<file path="src/rtl/spi_sclk_cs_gen.sv">
// SPI master serial-clock and chip-select generator with CPOL/CPHA modes,
// programmable half-period, start/busy/done handshake, abort and datapath strobes.
module spi_sclk_cs_gen #(
   parameter int unsigned FRAME_BITS = 16,
   parameter int unsigned DIV_W      = 8,
   parameter int unsigned NUM_CS     = 1,
   localparam int unsigned CNT_W     = $clog2(FRAME_BITS + 1),
   localparam int unsigned SEL_W     = (NUM_CS > 1) ? $clog2(NUM_CS) : 1
) (
   input  logic              clk,
   input  logic              rst,
   input  logic              start,
   input  logic              abort,
   input  logic              cpol,
   input  logic              cpha,
   input  logic [DIV_W-1:0]  div,
   input  logic [SEL_W-1:0]  cs_sel,
   output logic              busy,
   output logic              done,
   output logic              dclk,
   output logic [NUM_CS-1:0] cs_n,
   output logic              launch_stb,
   output logic              sample_stb,
   output logic [CNT_W-1:0]  cnt
);

   localparam int unsigned HP_W = (2 * FRAME_BITS > 1) ? $clog2(2 * FRAME_BITS) : 1;
   localparam logic [HP_W-1:0]  HP_LAST   = HP_W'(2 * FRAME_BITS - 1);
   localparam logic [CNT_W-1:0] CNT_FULL  = CNT_W'(FRAME_BITS);

   typedef enum logic [1:0] {IDLE, LEAD, XFER, TRAIL} state_t;

   state_t            state;
   logic              cpol_l;
   logic              cpha_l;
   logic [DIV_W-1:0]  div_l;
   logic [DIV_W-1:0]  dc;
   logic [HP_W-1:0]   hp;

   logic              edge_nxt;
   logic [HP_W-1:0]   eidx;
   logic              lead_e;
   logic              trail_e;
   logic              samp_nxt;
   logic              launch_nxt;

   // dc counts down to 0 over each H-cycle segment. The dclk register must show
   // the new level in the last cycle of a half-period, so the toggle is decided
   // one cycle ahead: when dc is about to reach 0 inside XFER, or when a new
   // half-period of length 1 (div=0) is about to begin.
   always_comb begin
      edge_nxt = 1'b0;
      eidx     = hp;
      case (state)
         LEAD: begin
            eidx     = '0;
            edge_nxt = (dc == '0) && (div_l == '0);
         end
         XFER: begin
            if (dc == DIV_W'(1)) begin
               edge_nxt = 1'b1;
            end else if ((dc == '0) && (div_l == '0) && (hp != HP_LAST)) begin
               edge_nxt = 1'b1;
               eidx     = hp + HP_W'(1);
            end
         end
         default: ;
      endcase
   end

   // Even half-period index -> odd toggle number -> leading edge.
   assign lead_e     = edge_nxt & ~eidx[0];
   assign trail_e    = edge_nxt &  eidx[0];
   assign samp_nxt   = cpha_l ? trail_e : lead_e;
   assign launch_nxt = cpha_l ? lead_e  : (trail_e && (eidx != HP_LAST));

   always_ff @(posedge clk) begin
      if (rst) begin
         state      <= IDLE;
         cpol_l     <= 1'b1;
         cpha_l     <= 1'b0;
         div_l      <= '0;
         dc         <= '0;
         hp         <= '0;
         busy       <= 1'b0;
         done       <= 1'b0;
         dclk       <= 1'b1;
         cs_n       <= '1;
         launch_stb <= 1'b0;
         sample_stb <= 1'b0;
         cnt        <= '0;
      end else begin
         done       <= 1'b0;
         launch_stb <= 1'b0;
         sample_stb <= 1'b0;
         case (state)
            IDLE: begin
               dclk <= cpol;
               if (start) begin
                  state      <= LEAD;
                  cpol_l     <= cpol;
                  cpha_l     <= cpha;
                  div_l      <= div;
                  dc         <= div;
                  hp         <= '0;
                  busy       <= 1'b1;
                  cnt        <= '0;
                  launch_stb <= ~cpha;
                  for (int unsigned i = 0; i < NUM_CS; i++) begin
                     cs_n[i] <= (32'(cs_sel) != i);
                  end
               end else begin
                  cs_n <= '1;
               end
            end
            default: begin
               if (abort) begin
                  state <= IDLE;
                  busy  <= 1'b0;
                  cs_n  <= '1;
                  dclk  <= cpol_l;
               end else begin
                  if (edge_nxt) begin
                     dclk       <= ~dclk;
                     launch_stb <= launch_nxt;
                     sample_stb <= samp_nxt;
                     if (samp_nxt && (cnt != CNT_FULL)) begin
                        cnt <= cnt + CNT_W'(1);
                     end
                  end
                  if (dc == '0) begin
                     dc <= div_l;
                     case (state)
                        LEAD: begin
                           state <= XFER;
                           hp    <= '0;
                        end
                        XFER: begin
                           if (hp == HP_LAST) begin
                              state <= TRAIL;
                           end else begin
                              hp <= hp + HP_W'(1);
                           end
                        end
                        default: begin
                           state <= IDLE;
                           busy  <= 1'b0;
                           cs_n  <= '1;
                           done  <= 1'b1;
                        end
                     endcase
                  end else begin
                     dc <= dc - DIV_W'(1);
                  end
               end
            end
         endcase
      end
   end

endmodule

</file>
<file path="config.mk">
export PLATFORM = asap7
export DESIGN_NAME = spi_sclk_cs_gen
export DESIGN_NICKNAME = d
export VERILOG_FILES = /design/src/rtl/spi_sclk_cs_gen.sv
export SDC_FILE = /design/constraint.sdc
export NUM_CORES = 1
export LEC_CHECK = 0
export BUFFER_PORTS_ARGS = -buffer_cell BUFx4_ASAP7_75t_R
export CAP_MARGIN = 20
export CORE_MARGIN = 2
export CORE_UTILIZATION = 23
export CORNER = TC
export CTS_BUF_LIST = BUFx16f_ASAP7_75t_R
export DETAILED_ROUTE_END_ITERATION = 10
export MAX_ROUTING_LAYER = M5
export PLACE_DENSITY = 0.45
export SLEW_MARGIN = 40
export SYNTH_ARGS = -nofsm -noshare
export SYNTH_HDL_FRONTEND = slang
export SYNTH_SLANG_ARGS = --single-unit
</file>
<file path="constraint.sdc">
# times in ps, capacitances in fF
create_clock -name clk -period 420 [get_ports clk]
set_clock_uncertainty 20 [all_clocks]
set_input_delay 42 -clock clk [delete_from_list [all_inputs] [get_ports clk]]
set_output_delay 42 -clock clk [all_outputs]
set_load 1 [all_outputs]
</file>
==> results.yml <==
synth:
  ys_top_cells_by_area: "DFFHQNx1 (34%), NAND2x1 (8.1%), AO21x1 (6.1%)"
  synth_nets: 275
  synthXorXnorAreaFrac_pct: 1.536
  async_flop_share_pct: 0
  postSynthCellCount: 260
  netlist_top_cells_count: "DFFHQNx1 (36), INVx1 (33), NAND2x1 (29)"
  synth_comb_area_leader: "simple AND/OR/NAND/NOR gates"
  synth_top_area_cell: "DFFHQNx1"
  synthAdderAreaFrac_pct: 0
  synth_compound_area_share_pct: 26.06
  synth_most_common_cell: "DFFHQNx1"
  syn_area_per_cell_um2: 0.1205
  synth_flop_cell: "DFFHQNx1"
  synth_top_area_share_pct: 33.50
  syn_area_um2: 31.33
  synth_seq_cells: 36
  yosysSeqAreaShare_pct: 33.50
  yosysWarnings: 1
  yosys.area_share.simple_pct: 30.34
  netlist-cell-type-count: 29
cts:
  cts_tree: "done"
  cts.sinks: 36
  postCtsSetupRepairBufs: 0
  h-tree-depth: 2
  cts_hold_buffers: 0
  path_clk_slew_ps: 12
  clk_latency_ps: 41
  cts_resized: 0
  cts-root-buf: "BUFx16f"
  numCtsBuffers: 5
  clock_path_buffers: 2
die:
  die-width_um: 15.67
  pin_count: 26
  start_util_pct: 23.80
  die_area_um2: 245.6
  core_area_um2: 131.7
  dieHeight_um: 15.67
  rows: 42
place:
  dp_hpwl_um: 531.5
  pre_cts_ws_ps: 70.34
  port_buffers: 25
  gp_congestion: 0.5860
  place_area_um2: 35.62
job:
  cap_violations: 0
worst_setup_path:
  crit_required_ps: 426
  cpMaxStageDelayCell: "DFFHQNx1"
  worst_setup_path_start_kind: "flip-flop"
  crit_type: "reg -> reg"
  max_stage_delay_ps: 70
  crit_arrival_ps: 353
  crit_path_end_kind: "flip-flop"
  worstPathCellList: "AND4x1 > AND4x1 > AO221x2 > AOI221x1 > AO31x2 > NOR2x1 > AO221x2"
  path_max_fanout: 8
finish:
  antennaDiodeCount: 0
  drive_gt1_share_pct: 28.42
  final_nets: 299
  area_growth_pct: 19.27
  final_core_util_pct: 28.38
  fin_area_um2: 37.37
timing:
  setup_violations: 0
  post-route-period-util_pct: 82.48
  period_needed_ps: 346.4
  finalMaxSlewViolations: 0
  rsz0062_at_grt: "no"
  fin_setup_tns_ps: 0
  relSlewSlack_pct: 53.90
  hold_viol_final: 0
  worst_slack_ps: 73.58
  fmax_mhz: 2887
  tightestPinTransition_ps: 147.5
drt:
  postRouteAntennaNets: 0
  drcViolationCount: 0
  routed_wl_um: 717
  vias_per_cell: 6.306
  vias: 2327
  drt_first_iter_violations: 83
  dr.pass1.iters: 4
  wl_per_cell_um: 1.943
power:
  peakVddDrop_v: 0.003086
  leakagePower_nw: 32.47
  p_per_area_mw_per_mm2: 8314
  total_power_mw: 0.3107
worst_hold_path:
  hp-class: "in -> reg"
grt:
  first_global_vias: 2183
  grtUsageTotal_pct: 4.495
  grt_max_degree: 24
  gr-total-overflow: 0
  grt_pass1_wl_mm: 1.110
outcome:
  status: "finished clean"
[where the power goes]
| group | internal, mW | total [mW] | switching (mW) |
|---|---|---|---|
| Sequential | 0.111 | 0.119 | 0.00754 |
| Combinational | 0.0313 | 0.0647 | 0.0334 |
| Clock | 0.0835 | 0.127 | 0.0435 |
[final cells by class]
cell class	instances	area, um^2
sequential	36	10.50
inverter	33	1.443
clock buffer	5	1.604
clock inverter	3	0.1458
tap	84	2.449
multi-input combinational	177	18.15
timing repair buffer	31	3.076
fill	618	94.29
[placed cells by master, fill, tap and decap left out, drive strengths merged]
master	n
NAND3	1
OR4	3
AOI211	2
OA21	8
INV	36
OA211	16
AND4	9
OR2	5
OAI22	2
AND2	8
AO31	1
AO21	22
XNOR2	3
AND5	3
NAND2	29
AOI21	6
AOI221	1
AND3	14
BUF	36
NOR2	14
DFFHQN	36
AO221	8
OR3	14
OR5	3
OAI21	5
[metal layers]
| metal | vias to the layer above | routed length, um | track usage (%) |
|---|---|---|---|
| M1 | 961 | - | - |
| M2 | 1267 | 301 | 7.773 |
| M3 | 84 | 343 | 6.715 |
| M4 | 15 | 54 | 1.558 |
| M5 | 0 | 17 | 0.6966 |
| M6 | 0 | 0 | - |
| M7 | - | 0 | - |
[logic make-up (layout without fill, tap and decap cells)]
logic type,Yosys count,in the layout
simple gates,103,103
compound gates,71,71
buf+inv,47,72
flops,36,36
xor+xnor,3,3
[flip-flops by register name, indices dropped and copies added (netlist names), 2 cells and up]
name	cells
cnt	5
dc	8
div_l	8
hp	5
state	2
[critical path: cells and delay by family (launching register included)]
kind             cells  cell delay, ps
AO/OA/AOI/OAI        4             130
AND/OR/NAND/NOR      3             111
flip-flops           1              70
[final timing paths]
path | start | end | slack [ps] | cells past startpoint
worst max-delay path | dc[4] | cnt[4] | 74 | 7
worst min-delay path | cs_sel | cs_n | 12 | 3
worst max register to register | dc[4] | cnt[4] | 74 | 7
worst min register to register | cs_n | cs_n | 48 | 3
[stage by stage]
step	hold WS (ps)	std cells
after CTS	11.25	369
after detailed placement	47.45	361
final	11.53	369
after global placement	47.47	361
after floorplan	28.85	260
after global routing	12.69	369
No activity file was read; power rests on OpenSTA's default activity.
